==> src/rtl/alu_issuer.sv <==
// ---------------------------------------------------------------------------
// alu_issuer
// Issues one operation at a time to an external fixed-latency ALU, waits
// LATENCY cycles, captures the result and flags, and holds them on a
// valid/ready response port until consumed. OP_CNT counts consumed responses.
// ---------------------------------------------------------------------------
module alu_issuer #(
    parameter int unsigned DWIDTH  = 16,
    parameter int unsigned OPWIDTH = 4,
    parameter int unsigned LATENCY = 2,
    parameter int unsigned IDLE_OP = 0
) (
    input  logic               clk_i,
    input  logic               clr_n_i,
    // request side
    input  logic               req_valid_i,
    output logic               req_ready_o,
    input  logic [DWIDTH-1:0]  req_a_i,
    input  logic [DWIDTH-1:0]  req_b_i,
    input  logic [OPWIDTH-1:0] req_op_i,
    // ALU side
    output logic [DWIDTH-1:0]  alu_a_o,
    output logic [DWIDTH-1:0]  alu_b_o,
    output logic [OPWIDTH-1:0] alu_s_o,
    input  logic [DWIDTH-1:0]  alu_y_i,
    input  logic               alu_c_i,
    input  logic               alu_v_i,
    input  logic               alu_z_i,
    // response side
    output logic               rsp_valid_o,
    input  logic               rsp_ready_i,
    output logic [DWIDTH-1:0]  rsp_y_o,
    output logic [2:0]         rsp_flags_o,
    output logic [15:0]        op_cnt_o
);

    // Wait counter is 4 bits wide: LATENCY is limited to 1..15.
    localparam int unsigned CNT_W = 4;

    localparam logic [CNT_W-1:0]   LAT_LOAD = CNT_W'(LATENCY);
    localparam logic [OPWIDTH-1:0] IDLE_S   = OPWIDTH'(IDLE_OP);

    typedef enum logic [1:0] {
        ST_IDLE = 2'd0,
        ST_WAIT = 2'd1,
        ST_RESP = 2'd2
    } state_e;

    state_e              state_q;
    logic                req_ready_q;
    logic [DWIDTH-1:0]   alu_a_q;
    logic [DWIDTH-1:0]   alu_b_q;
    logic [OPWIDTH-1:0]  alu_s_q;
    logic [CNT_W-1:0]    cnt_q;
    logic                rsp_valid_q;
    logic [DWIDTH-1:0]   rsp_y_q;
    logic [2:0]          rsp_flags_q;
    logic [15:0]         op_cnt_q;
    logic [15:0]         op_cnt_d;

    // Handshake counter next value; wraps naturally from 16'hFFFF to 16'h0000.
    always_comb begin
        op_cnt_d = op_cnt_q + 16'd1;
    end

    // Issue/wait/respond state machine with all outputs held in registers.
    always_ff @(posedge clk_i or negedge clr_n_i) begin
        if (!clr_n_i) begin
            state_q     <= ST_IDLE;
            req_ready_q <= 1'b1;
            alu_a_q     <= {DWIDTH{1'b0}};
            alu_b_q     <= {DWIDTH{1'b0}};
            alu_s_q     <= IDLE_S;
            cnt_q       <= {CNT_W{1'b0}};
            rsp_valid_q <= 1'b0;
            rsp_y_q     <= {DWIDTH{1'b0}};
            rsp_flags_q <= 3'b000;
            op_cnt_q    <= 16'd0;
        end else begin
            case (state_q)
                ST_IDLE: begin
                    // Ready is high in IDLE, so a valid request is accepted here.
                    if (req_valid_i) begin
                        alu_a_q     <= req_a_i;
                        alu_b_q     <= req_b_i;
                        alu_s_q     <= req_op_i;
                        cnt_q       <= LAT_LOAD;
                        req_ready_q <= 1'b0;
                        state_q     <= ST_WAIT;
                    end else begin
                        req_ready_q <= 1'b1;
                    end
                end
                ST_WAIT: begin
                    // A counter at or below one means the ALU result is valid
                    // now; the "or below" guards against a corrupted zero count
                    // wrapping into a fifteen-cycle stall.
                    if (cnt_q <= 4'd1) begin
                        rsp_y_q     <= alu_y_i;
                        rsp_flags_q <= {alu_c_i, alu_v_i, alu_z_i};
                        rsp_valid_q <= 1'b1;
                        alu_s_q     <= IDLE_S;
                        cnt_q       <= {CNT_W{1'b0}};
                        state_q     <= ST_RESP;
                    end else begin
                        cnt_q <= cnt_q - 4'd1;
                    end
                end
                ST_RESP: begin
                    // Response is held until the consumer takes it.
                    if (rsp_ready_i) begin
                        rsp_valid_q <= 1'b0;
                        op_cnt_q    <= op_cnt_d;
                        req_ready_q <= 1'b1;
                        state_q     <= ST_IDLE;
                    end else begin
                        rsp_valid_q <= 1'b1;
                    end
                end
                default: begin
                    // Illegal encoding: drop any operation and return to IDLE.
                    state_q     <= ST_IDLE;
                    req_ready_q <= 1'b1;
                    rsp_valid_q <= 1'b0;
                    alu_s_q     <= IDLE_S;
                    cnt_q       <= {CNT_W{1'b0}};
                end
            endcase
        end
    end

    assign req_ready_o = req_ready_q;
    assign alu_a_o     = alu_a_q;
    assign alu_b_o     = alu_b_q;
    assign alu_s_o     = alu_s_q;
    assign rsp_valid_o = rsp_valid_q;
    assign rsp_y_o     = rsp_y_q;
    assign rsp_flags_o = rsp_flags_q;
    assign op_cnt_o    = op_cnt_q;

endmodule

==> config.mk <==
export PLATFORM = asap7
export DESIGN_NAME = alu_issuer
export DESIGN_NICKNAME = d
export VERILOG_FILES = /design/src/rtl/alu_issuer.sv
export SDC_FILE = /design/constraint.sdc
export NUM_CORES = 1
export LEC_CHECK = 0
export ABC_AREA = 1
export BUFFER_PORTS_ARGS = -buffer_cell BUFx4_ASAP7_75t_R
export CORE_MARGIN = 2
export CORE_UTILIZATION = 45
export CORNER = WC
export CTS_CLUSTER_DIAMETER = 25
export DETAILED_ROUTE_END_ITERATION = 10
export HOLD_SLACK_MARGIN = 6.0
export PLACE_DENSITY = 0.83
export SYNTH_ARGS = -nofsm -noshare
export SYNTH_HDL_FRONTEND = slang
export SYNTH_SLANG_ARGS = --single-unit
==> constraint.sdc <==
# times in ps, capacitances in fF
create_clock -name clk_i -period 403 [get_ports clk_i]
set_input_delay 20.15 -clock clk_i [delete_from_list [all_inputs] [get_ports clk_i]]
set_output_delay 20.15 -clock clk_i [all_outputs]
set_load 1 [all_outputs]
* Yosys cells after proc, flatten, opt, wreduce, memory -nomap -nowiden
Index checks and enable logic that the tools add are counted.
** Storage, ports and cells
- Bits in registers :: 79
- Word-level logic and storage cells :: 46
** Cells by class
- Mux-type cells :: 16
- Reduce and logical (&&, ||, !) cells :: 9
- Equal/unequal tests :: 5
- Bitwise operators :: 3
- Order comparisons :: 1
- Add/subtract/negate cells :: 2
** Operator list (number)
- one-hot mux 4 bit (3 select lines) :: 2
- adder 16 x 1 -> 16 bit (second input constant) :: 1
- 2-to-1 mux 4 bit :: 4
- AND reduction 2 bit :: 6
- 2-to-1 mux 2 bit :: 3
- != test 2 bit (second input constant) :: 3
- one-hot mux 1 bit (3 select lines) :: 2
- one-hot mux 2 bit (3 select lines) :: 1
- AND reduction 3 bit :: 2
- less-or-equal comparator 4 x 1 -> 1 bit (second input constant) :: 1
- 2-to-1 mux 1 bit :: 4
- subtractor 4 x 1 -> 4 bit (second input constant) :: 1
- NOT 1 bit :: 3
- == test 2 x 1 -> 1 bit (second input constant) :: 1
- == test 2 bit (second input constant) :: 1
- logical NOT 2 bit :: 1

* Depth between registers and ports, before layout
Gate-level depths: netlist of the first run.
- Depth after elaboration :: 3
- Mapped depth :: 7
- Depth with buffers taken out :: 6

* Worst setup path after synthesis of the first run
No wires, ideal clock.
- Kind :: register -> register
- From :: register op_cnt_q[0] (netlist: op_cnt_o[0])
- To :: register op_cnt_q[6] (netlist: op_cnt_o[6])
- Period minus slack after synthesis :: 347.1 ps
- Library setup time :: 34.3 ps
- Setup slack :: 55.9 ps
- Required time :: 368.7 ps
- Arrival time :: 312.8 ps
- Cell stages (with the launch flop) :: 6
- Path through :: DFFASRHQNx1 NOR2x1 NAND2x1 NOR2x2 AND2x2 XOR2x2
** On the way
- Cells in the longest elaborated chain, start to end :: 1
** RTL lines
- start: declaration :: RTL line 58 : logic [15:0] op_cnt_q;
- start signal: assignment :: RTL line 113 : op_cnt_q <= op_cnt_d;
- adder 16 x 1 -> 16 bit :: RTL line 63 : op_cnt_d = op_cnt_q + 16'd1;
Every way passes these cells.
A chain may end at the register's enable or synchronous reset.

* Worst setup path in the final report of the first run
- From :: register state_q[0]
- To :: register op_cnt_q[7] (netlist: op_cnt_o[7])
** On the way
- Cells in the longest elaborated chain, start to end :: 2
** RTL lines
- start: declaration :: RTL line 49 : state_e state_q;
- start signal: assignment :: RTL line 69 : state_q <= ST_IDLE;
- start signal: assignment :: RTL line 89 : state_q <= ST_WAIT;
- start signal: assignment :: RTL line 104 : state_q <= ST_RESP;
- == test 2 bit :: RTL line 80 : case (state_q)
- AND reduction 2 bit (no source line)
Every way passes these cells.

==> results of run 1 <==
[final cells by class]
type	instances	area, µm²
clock inverters	1	0.0729
clock buffers	15	1.92
multi-input cells	196	19.5
flip-flops and latches	79	29.9
fillers	581	35.3
inverters	92	4.10
repair buffers	243	21.8
well taps	80	2.33
tie cells	79	3.46
[worst register-to-register path, delay by kind of cell, from the launching register on]
kind,cells,stage delay (ps)
and+or+nand+nor,3,120
DFF,1,99
buffers and inverters,2,75
xor gates and xnor gates,1,52
[registers in the layout (all words and copies together), names as in the netlist]
| name | count |
|---|---|
| alu_s_o | 4 |
| alu_b_o | 16 |
| state_q | 2 |
| op_cnt_o | 16 |
| rsp_valid_o | 1 |
| cnt_q | 4 |
| rsp_flags_o | 3 |
| alu_a_o | 16 |
| req_ready_o | 1 |
| rsp_y_o | 16 |
[power by group]
group,switching (mW),internal [mW]
Sequential,0.0492,0.282
Clock,0.0584,0.0698
Combinational,0.202,0.246
[metal layers]
metal / vias up / global-route usage / part of all wire
M1: 1705 / - / -
M2: 2419 / 0.175 / 0.39
M3: 287 / 0.143 / 0.46
M4: 66 / 0.0259 / 0.11
M5: 0 / 0.0296 / 0.048
M6: 0 / 0 / 0
M7: - / 0 / 0
[metrics by stage]
| stage | worst slack (ps) | hold WS [ps] | cell area, µm² | std cells | power, mW |
|---|---|---|---|---|---|
| after global placement | 42.3 | 68.6 | 73.7 | 669 | 0.763 |
| after floorplan | 55.9 | -22.7 | 58.5 | 461 | 0.602 |
| after global routing | 19.3 | 6.52 | 83.1 | 785 | 0.948 |
| final | 31.8 | 12.6 | 83.1 | 785 | 0.908 |
| after CTS | 28.2 | 8.85 | 83.0 | 783 | 0.913 |
| after detailed placement | 35.5 | 69.2 | 73.7 | 669 | 0.771 |
[cell usage in the layout, fill, tap and decap left out]
master,count
BUFx4,140
BUFx2,108
INVx1,90
DFFASRHQNx1,79
TIEHIx1,79
AO21x1,57
NOR2x1,48
AND3x1,20
NAND2x1,20
XOR2x2,8
AND2x2,8
OAI21x1,7
NAND3x1,5
XOR2x1,4
AND4x1,4
BUFx8,4
NOR2x2,3
AOI21x1,3
NOR3x1,2
OAI22x1,2
BUFx10,2
BUFx6f,2
BUFx3,2
INVx5,1
NAND3x2,1
INVx2,1
OR2x2,1
OA211x2,1
OR3x1,1
OA21x2,1
INVx3,1
[how the worst max path moves through the flow]
stage | startpoint | to | slack [ps]
floorplan | op_cnt_o[0]$_DFFE_PN0P_ | op_cnt_o[6]$_DFFE_PN0P_ | 56
global placement | state_q[0]$_DFFE_PN0P_ | op_cnt_o[7]$_DFFE_PN0P_ | 42
detailed placement | state_q[0]$_DFFE_PN0P_ | op_cnt_o[7]$_DFFE_PN0P_ | 36
CTS | state_q[0]$_DFFE_PN0P_ | op_cnt_o[7]$_DFFE_PN0P_ | 28
global route | state_q[0]$_DFFE_PN0P_ | op_cnt_o[7]$_DFFE_PN0P_ | 19
finish | state_q[0]$_DFFE_PN0P_ | op_cnt_o[7]$_DFFE_PN0P_ | 32
[logic make-up after synthesis]
logic type	after synthesis	share of synthesized area
and+or+nand+nor	113	0.197
AOI/OAI and AO/OA	71	0.121
xor gates and xnor gates	12	0.0360
other	1	0.000795
DFF	79	0.544
buffers and inverters	107	0.101
==> impl_results.md, run 1 <==
* Async SR Flop Fraction at 1.00
* Cell Rows at 40
* Critical-path maximum fanout at 6
* CTS Buffer Depth at 2
* Core area at 118 µm²
* Setup tns final at 0 ps
* Max-cap viol count at 0
* Hold path start: alu_y_i[1]
* Num Clock Sinks at 79
* Sequential-to-total area share from yosys stat at 0.544
* Synth unique cells at 27
* Synth area leader: DFFASRHQNx1
* Startpoint types: flop
* Worst Hold End: rsp_y_o[1]$_DFFE_PN0P_
* Largest net degree at the start of global routing at 52
* Wire per inst at 1.79 µm
* Min-Delay Path Class: in2reg
* Synth-to-Final Area Change at 51.0%
* Clock H-tree levels at 3
* Top Family by Delay on Critical Path: simple AND/OR/NAND/NOR gates
* Pwr dens at 10,900 nW/µm²
* DRT Pass-1 Iters at 3
* Final Hold Viols at 0
* Total global-route track usage at 0.0758
* DR iter-0 viols at 110
* FF-to-FF Start: state_q[0]$_DFFE_PN0P_
* Outcome: finished, final reports clean
* Yosys reg bits at 79
* Total gr overflow at 0
* Critical path arrival at 434 ps
* Post-Synthesis Cells at 383
* Final period util at 0.921
* Vias in the first global route at 4,255
* Global-route wire length before repair at 2230 µm
* CTS Buf Count at 9
* Most frequent cells after synthesis: INVx1, DFFASRHQNx1, AO21x1
* Remaining routing DRC violations at 0
* Area fraction of the dominant cell type after synthesis at 0.544
* CTS tree: done
* Synthesis warning total at 1
* Ant. Diodes at 0
* VDD IR max at 6400 µV
* DR vias/cell at 5.70
* Starting Density at 0.465
* Share of layout cells above drive strength 1 at 0.403
* Clk Latency, worst-skew pair at 91 ps
* Final WL at 1410 µm
* Relative slew slack at 0.660
* Setup Fix Bufs, Post-CTS at 0
* Worst-path clk slew at 34 ps
* M2 Wirelength at 545 µm
* # hold bufs at CTS at 98
* Die width at 15.1 µm
* Crit end category: flop
* Via count at 4,477
* Final Slew Violations at 0
* DIE HEIGHT at 15.1 µm
* Worst hold path cell count at 4
* Synth Flop Type: DFFASRHQNx1
* Reg-to-reg endpoint: op_cnt_o[7]$_DFFE_PN0P_
* Worst-path cell chain: BUFx2 -> NAND3x2 -> NOR2x2 -> INVx2 -> NOR2x1 -> XOR2x2
* Nets at 759
* Top-count cell post-synth: INVx1
* Gpl congestion at 0.541
* Post-detail-place hpwl at 1030 µm
* Leakage power at 864 nW
* Worst reg2reg setup slack at 32 ps
* Util after Layout at 0.702
* Die area at 227 µm²
* Critical Path Stages at 6
* Clock Tree Root: BUFx4
* Mapped Area at 55.0 µm²
* Synth area leaders: DFFASRHQNx1, AO21x1, NOR2x1
* Critical setup path kind: reg2reg
* # IOs at 132
* Least-Margin Pin Slew at 109 ps
* Antenna Nets Post-Route at 0
* CP bufs+invs at 2
* Fmax at 2690 MHz
* Clk_skew at 5.86 ps
* Peak per-stage delay on the critical path at 99 ps
* Wire length on M3 at 643 µm
* Crit path time final at 371 ps
* Unrepaired setup endpoints after global routing: no
* Average cell area after synthesis at 0.144 µm²
* Worst path slowest cell: DFFASRHQNx1
* Port bufs at 131
* Final setup violation count at 0
* Reg2Reg Depth at 6
* CP Data Required Time at 466 ps
* Wire length on M4 at 151 µm
Power figures use the tool's default switching activity.
==> run 2: changes to the inputs <==
- PLACE_DENSITY: 0.83 -> 0.72
==> impl_results.md, run 2 (synthesis gave the netlist of run 1 again) <==
* CTS Buffer Depth at 2 (unchanged)
* Die width at 15.1 µm (unchanged)
* Unrepaired setup endpoints after global routing: no
* Hold path start: alu_v_i
* Starting Density at 0.465 (unchanged)
* Worst Hold End: rsp_flags_o[1]$_DFFE_PN0P_
* Critical setup path kind: reg2reg
* Port bufs at 131 (unchanged)
* Critical path arrival at 440 ps (+6 ps)
* Worst reg2reg setup slack at 27 ps (-5 ps)
* Post-detail-place hpwl at 990 µm (-4.1%)
* Clk Latency, worst-skew pair at 90 ps (about the same)
* Worst-path cell chain: BUFx2 -> NAND3x2 -> NOR2x2 -> INVx2 -> NOR2x1 -> XOR2x2
* Fillers at 590 (+1.5%)
* Comb pwr share at 0.498 (+0.004)
* CTS tree: done
* Global-route wire length before repair at 2180 µm (-2.2%)
* Max-cap viol count at 0 (unchanged)
* Final Hold Viols at 0 (unchanged)
* DR iter-0 viols at 76 (-31%)
* Antenna Nets Post-Route at 0 (unchanged)
* FF/Latch Area at 29.9 µm² (unchanged)
* Worst-path clk slew at 36 ps (+2 ps)
* CP Data Required Time at 467 ps (about the same)
* Nets at 762 (+0.40%)
* Num Clock Sinks at 79 (unchanged)
* Crit path time final at 376 ps (+5.04 ps)
* Gpl congestion at 0.557 (+3.0%)
* Switching share of power at 0.346 (+0.00506)
* Via count at 4,469 (-0.18%)
* Power, Total at 0.892 mW (-1.8%)
* Final Slew Violations at 0 (unchanged)
* Worst hold path cell count at 4 (unchanged)
* Critical-path maximum fanout at 8 (+2)
* Reg-to-reg endpoint: op_cnt_o[7]$_DFFE_PN0P_
* Clock Tree Root: BUFx4
* Commonest non-fill, non-tap cell in the layout: BUFx4
* Seq pwr share at 0.374 (+0.009)
* CTS Buf Count at 9 (unchanged)
* Ant. Diodes at 0 (unchanged)
* Outcome: finished, final reports clean
* Cell area after layout at 83.0 µm² (-0.12%)
* Relative slew slack at 0.580 (-0.0799)
* Cell Rows at 40 (unchanged)
* Final setup violation count at 0 (unchanged)
* Largest net degree at the start of global routing at 56 (+7.7%)
* Clk_skew at 5.62 ps (-0.233 ps)
* Remaining routing DRC violations at 0 (unchanged)
* Top Family by Delay on Critical Path: simple AND/OR/NAND/NOR gates
* Synth-to-Final Area Change at 50.8%
* Reg2Reg Depth at 6 (unchanged)
* Internal cell power at 0.582 mW (-2.5%)
* Vias in the first global route at 4,249 (-0.14%)
* # IOs at 132 (unchanged)
* Area of the multi-input gates at 19.5 µm² (unchanged)
* Total global-route track usage at 0.0731 (-0.00268)
* DR vias/cell at 5.67 (-0.56%)
* Post-DP Area at 73.6 µm² (-0.12%)
* DIE HEIGHT at 15.1 µm (unchanged)
* Setup tns final at 0 ps (unchanged)
* Crit end category: flop
* VDD IR max at 5530 µV (-14%)
* Min-Delay Path Class: in2reg
* Clock share of power at 0.129 (-0.012)
* Fmax at 2660 MHz (-1.3%)
* CP bufs+invs at 2 (unchanged)
* Wire per inst at 1.74 µm (-2.9%)
* FF-to-FF Start: state_q[0]$_DFFE_PN0P_
* Final WL at 1370 µm (-2.6%)
* Min Hold Slack at 10.7 ps (-1.96 ps)
* Pwr dens at 10,700 nW/µm² (-1.7%)
* Least-Margin Pin Slew at 134 ps (+25.6 ps)
* Final period util at 0.934 (+0.0125)
* Most frequent cells in the layout: BUFx4, BUFx2, INVx1
* Worst path slowest cell: DFFASRHQNx1
* Leakage power at 860 nW (-0.47%)
* Die area at 227 µm² (unchanged)
* Clock H-tree levels at 3 (unchanged)
* Peak per-stage delay on the critical path at 91 ps (-8 ps)
* Core area at 118 µm² (unchanged)
* Net Switching at 0.308 mW (-0.33%)
* DRT Pass-1 Iters at 4 (+1)
* Total gr overflow at 0 (unchanged)
* Share of layout cells above drive strength 1 at 0.405 (+0.00253)
* Startpoint types: flop
run 2: cell count changes in the layout (fill, tap and decap cells not counted):
cell / before / now
BUFx2: 108 / 114
BUFx3: 2 / 1
INVx3: 1 / 2
BUFx8: 4 / 1
run 2: stage by stage:
| stage | worst slack (ps) | util | cells |
|---|---|---|---|
| after detailed placement | 17.0 | 0.622 | 668 |
| final | 26.8 | 0.701 | 788 |
| after global routing | 9.82 | 0.701 | 788 |
| after CTS | 12.5 | 0.698 | 782 |
| after floorplan | 55.9 | - | 461 |
| after global placement | 23.2 | 0.622 | 668 |
run 2: area by class of cell:
cell class / instances / share of cell area
well taps: 80 / 0.0281
inverters: 92 / 0.0494
clock inverters: 2 / 0.00176
tie cells: 79 / 0.0416
flip-flops and latches: 79 / 0.361
repair buffers: 246 / 0.265
clock buffers: 14 / 0.0186
multi-input cells: 196 / 0.235
run 2: repair_timing:
item	CTS	global route
hold buffers	98	5
endpoints found under the setup margin	0	1
hold endpoints to repair	117	5
setup buffers	0	1
run 2: worst register-to-register path, stage delays in order, from the launching register on:
cell and delay (ps):
DFFASRHQNx1 91, BUFx2 56, NAND3x2 57, NOR2x2 50
INVx2 25, NOR2x1 19, XOR2x2 52
run 2: worst max-delay path by stage:
stage / start / to / cells after the start
6_report: state_q[0]$_DFFE_PN0P_ / op_cnt_o[7]$_DFFE_PN0P_ / 6
5_1_grt: state_q[0]$_DFFE_PN0P_ / op_cnt_o[7]$_DFFE_PN0P_ / 6
4_1_cts: state_q[1]$_DFFE_PN0P_ / op_cnt_o[7]$_DFFE_PN0P_ / 6
3_5_place_dp: state_q[1]$_DFFE_PN0P_ / op_cnt_o[7]$_DFFE_PN0P_ / 6
3_3_place_gp: state_q[1]$_DFFE_PN0P_ / op_cnt_o[7]$_DFFE_PN0P_ / 6
2_1_floorplan: op_cnt_o[0]$_DFFE_PN0P_ / op_cnt_o[6]$_DFFE_PN0P_ / 5
run 2: routing by layer:
layer	wire, µm	GRT usage	vias up
M2	513	0.159	2394
M5	81	0.0296	0
M6	0	0	0
M4	165	0.0353	71
M7	0	0	-
M3	612	0.136	296
M1	-	-	1708
run 2: power groups by stage:
stage	Sequential (mW)	Clock [mW]	Combinational (mW)
after floorplan	0.330	0	0.272
after global placement	0.337	0	0.425
after detailed placement	0.339	0	0.429
after CTS	0.334	0.117	0.445
after global routing	0.338	0.123	0.470
final	0.333	0.115	0.444
==> run 3: changes to the inputs <==
- PLACE_DENSITY: 0.72 -> 0.79
==> impl_results.md, run 3 (synthesis gave the netlist of run 1 again) <==
* Outcome: finished, final reports clean
* Leakage power at 854 nW (-0.69%)
* Top Family by Delay on Critical Path: simple AND/OR/NAND/NOR gates
* Global-route wire length before repair at 2160 µm (-1.0%)
* Critical setup path kind: reg2reg
* Crit end category: flop
* Num Clock Sinks at 79 (unchanged)
* Port bufs at 131 (unchanged)
* Commonest non-fill, non-tap cell in the layout: BUFx4
* DRT Pass-1 Iters at 3 (-1)
* Min-Delay Path Class: in2reg
* Clock H-tree levels at 3 (unchanged)
* Crit path from: state_q[0]$_DFFE_PN0P_
* Clock share of power at 0.127 (-0.002)
* Die width at 15.1 µm (unchanged)
* CTS tree: done
* Hold path start: alu_y_i[14]
* Pwr dens at 10,800 nW/µm² (+0.63%)
* Antenna Nets Post-Route at 0 (unchanged)
* FF-to-FF Start: state_q[0]$_DFFE_PN0P_
* Most frequent cells in the layout: BUFx4, BUFx2, INVx1
* Switching share of power at 0.341 (-0.00452)
* Least-Margin Pin Slew at 123 ps (-11.7 ps)
* Wire per inst at 1.77 µm (+1.6%)
* # hold bufs at CTS at 98 (unchanged)
* Core area at 118 µm² (unchanged)
* Gpl congestion at 0.555 (-0.29%)
* Comb pwr share at 0.497 (about the same)
* Worst-path clk slew at 33 ps (-3 ps)
* Vias in the first global route at 4,208 (-0.96%)
* DR vias/cell at 5.67 (about the same)
* Startpoint types: flop
* Worst setup slack after layout at 9.02 ps (-17.7 ps)
* Worst-path cell chain: NAND3x2 -> NOR2x2 -> INVx2 -> NOR2x1 -> XOR2x2
* Starting Density at 0.465 (unchanged)
* Setup tns final at 0 ps (unchanged)
* Final Hold Viols at 0 (unchanged)
* # IOs at 132 (unchanged)
* Remaining routing DRC violations at 0 (unchanged)
* Total global-route track usage at 0.0732 (+0.000138)
* Clock Tree Root: BUFx4
* Clk Latency, worst-skew pair at 90 ps (about the same)
* Via count at 4,407 (-1.4%)
* Die area at 227 µm² (unchanged)
* Critical path arrival at 457 ps (+17 ps)
* DIE HEIGHT at 15.1 µm (unchanged)
* DR iter-0 viols at 91 (+20%)
* Clk_skew at 5.27 ps (-0.357 ps)
* Cell Rows at 40 (unchanged)
* CP bufs+invs at 1 (-1)
* Seq pwr share at 0.375 (about the same)
* Nets at 754 (-1.0%)
* Fmax at 2540 MHz (-4.5%)
* Wire length on M4 at 159 µm (-3.6%)
* Largest net degree at the start of global routing at 50 (-11%)
* Synth-to-Final Area Change at 49.8%
* Max-cap viol count at 0 (unchanged)
* Post-detail-place hpwl at 1010 µm (+1.5%)
* Relative slew slack at 0.617 (+0.0364)
* CTS Buf Count at 9 (unchanged)
* Share of layout cells above drive strength 1 at 0.396 (-0.00938)
* Crit path time final at 394 ps (+17.7 ps)
* Internal cell power at 0.586 mW (+0.65%)
* Final setup violation count at 0 (unchanged)
* Min Hold Slack at 13.5 ps (+2.82 ps)
* Post-place setup slack at 15.0 ps (-1.98 ps)
* Critical-path maximum fanout at 6 (-2)
* Total gr overflow at 0 (unchanged)
* Net Switching at 0.304 mW (-1.4%)
* Final Slew Violations at 0 (unchanged)
* Ant. Diodes at 0 (unchanged)
* Worst path slowest cell: DFFASRHQNx1
* Unrepaired setup endpoints after global routing: no
* CP Data Required Time at 466 ps (about the same)
* Peak per-stage delay on the critical path at 140 ps (+49 ps)
* M2 Wirelength at 512 µm (-0.19%)
* VDD IR max at 6460 µV (+17%)
* Setup Fix Bufs, Post-CTS at 0 (unchanged)
* Final WL at 1380 µm (+0.22%)
* Wire length on M3 at 636 µm (+3.9%)
* CTS Buffer Depth at 2 (unchanged)
* Final period util at 0.978 (+0.0440)
## run 3: changes by cell type in the layout (fill, tap and decap cells not counted), sizes merged
| cell | delta |
|---|---|
| BUF | -9 |
| INV | -2 |
## run 3: final cells by class
| cell class | instances | area [µm²] |
|---|---|---|
| Multi-Input combinational cell | 196 | 19.5 |
| Clock buffer | 13 | 1.65 |
| Fill cell | 599 | 35.9 |
| Timing Repair Buffer | 238 | 21.5 |
| Inverter | 92 | 4.10 |
| Tap cell | 80 | 2.33 |
| Tie cell | 79 | 3.46 |
| Sequential cell | 79 | 29.9 |
## run 3: power by group through the flow
stage	clock, mW	combinational, mW	sequential [mW]
3_3_place_gp	0	0.424	0.337
4_1_cts	0.116	0.445	0.335
6_report	0.114	0.443	0.335
5_1_grt	0.120	0.469	0.339
3_5_place_dp	0	0.429	0.339
2_1_floorplan	0	0.272	0.330
## run 3: worst reg2reg max path, delay by kind of cell (launching register included)
| kind | cells | stage delay, ps |
|---|---|---|
| buffers and inverters | 1 | 26 |
| AND/OR/NAND/NOR | 3 | 149 |
| flip-flops | 1 | 140 |
| XOR/XNOR | 1 | 53 |
## run 3: per-stage QoR
stage / instances / utilization / total power [mW] / cell area [µm²]
6_report: 777 / 0.697 / 0.891 / 82.5
5_1_grt: 777 / 0.697 / 0.928 / 82.5
4_1_cts: 777 / 0.697 / 0.896 / 82.5
3_5_place_dp: 666 / 0.621 / 0.768 / 73.6
3_3_place_gp: 666 / 0.621 / 0.760 / 73.6
2_1_floorplan: 461 / - / 0.602 / 58.5
## run 3: final timing paths
check	end	slack (ps)	cells past startpoint
max	op_cnt_o[7]$_DFFE_PN0P_	9	5
min	rsp_y_o[14]$_DFFE_PN0P_	13	4
max reg2reg	op_cnt_o[7]$_DFFE_PN0P_	9	5
min reg2reg	rsp_valid_o$_DFFE_PN0P_	82	1
max in group asynchronous	op_cnt_o[0]$_DFFE_PN0P_	311	5
min in group asynchronous	req_ready_o$_DFFE_PN1P_	17	5
## run 3: layer usage
| layer | track usage | part of all wire |
|---|---|---|
| M7 | 0 | 0 |
| M2 | 0.162 | 0.37 |
| M4 | 0.0305 | 0.12 |
| M6 | 0 | 0 |
| M5 | 0.0278 | 0.048 |
| M3 | 0.140 | 0.46 |
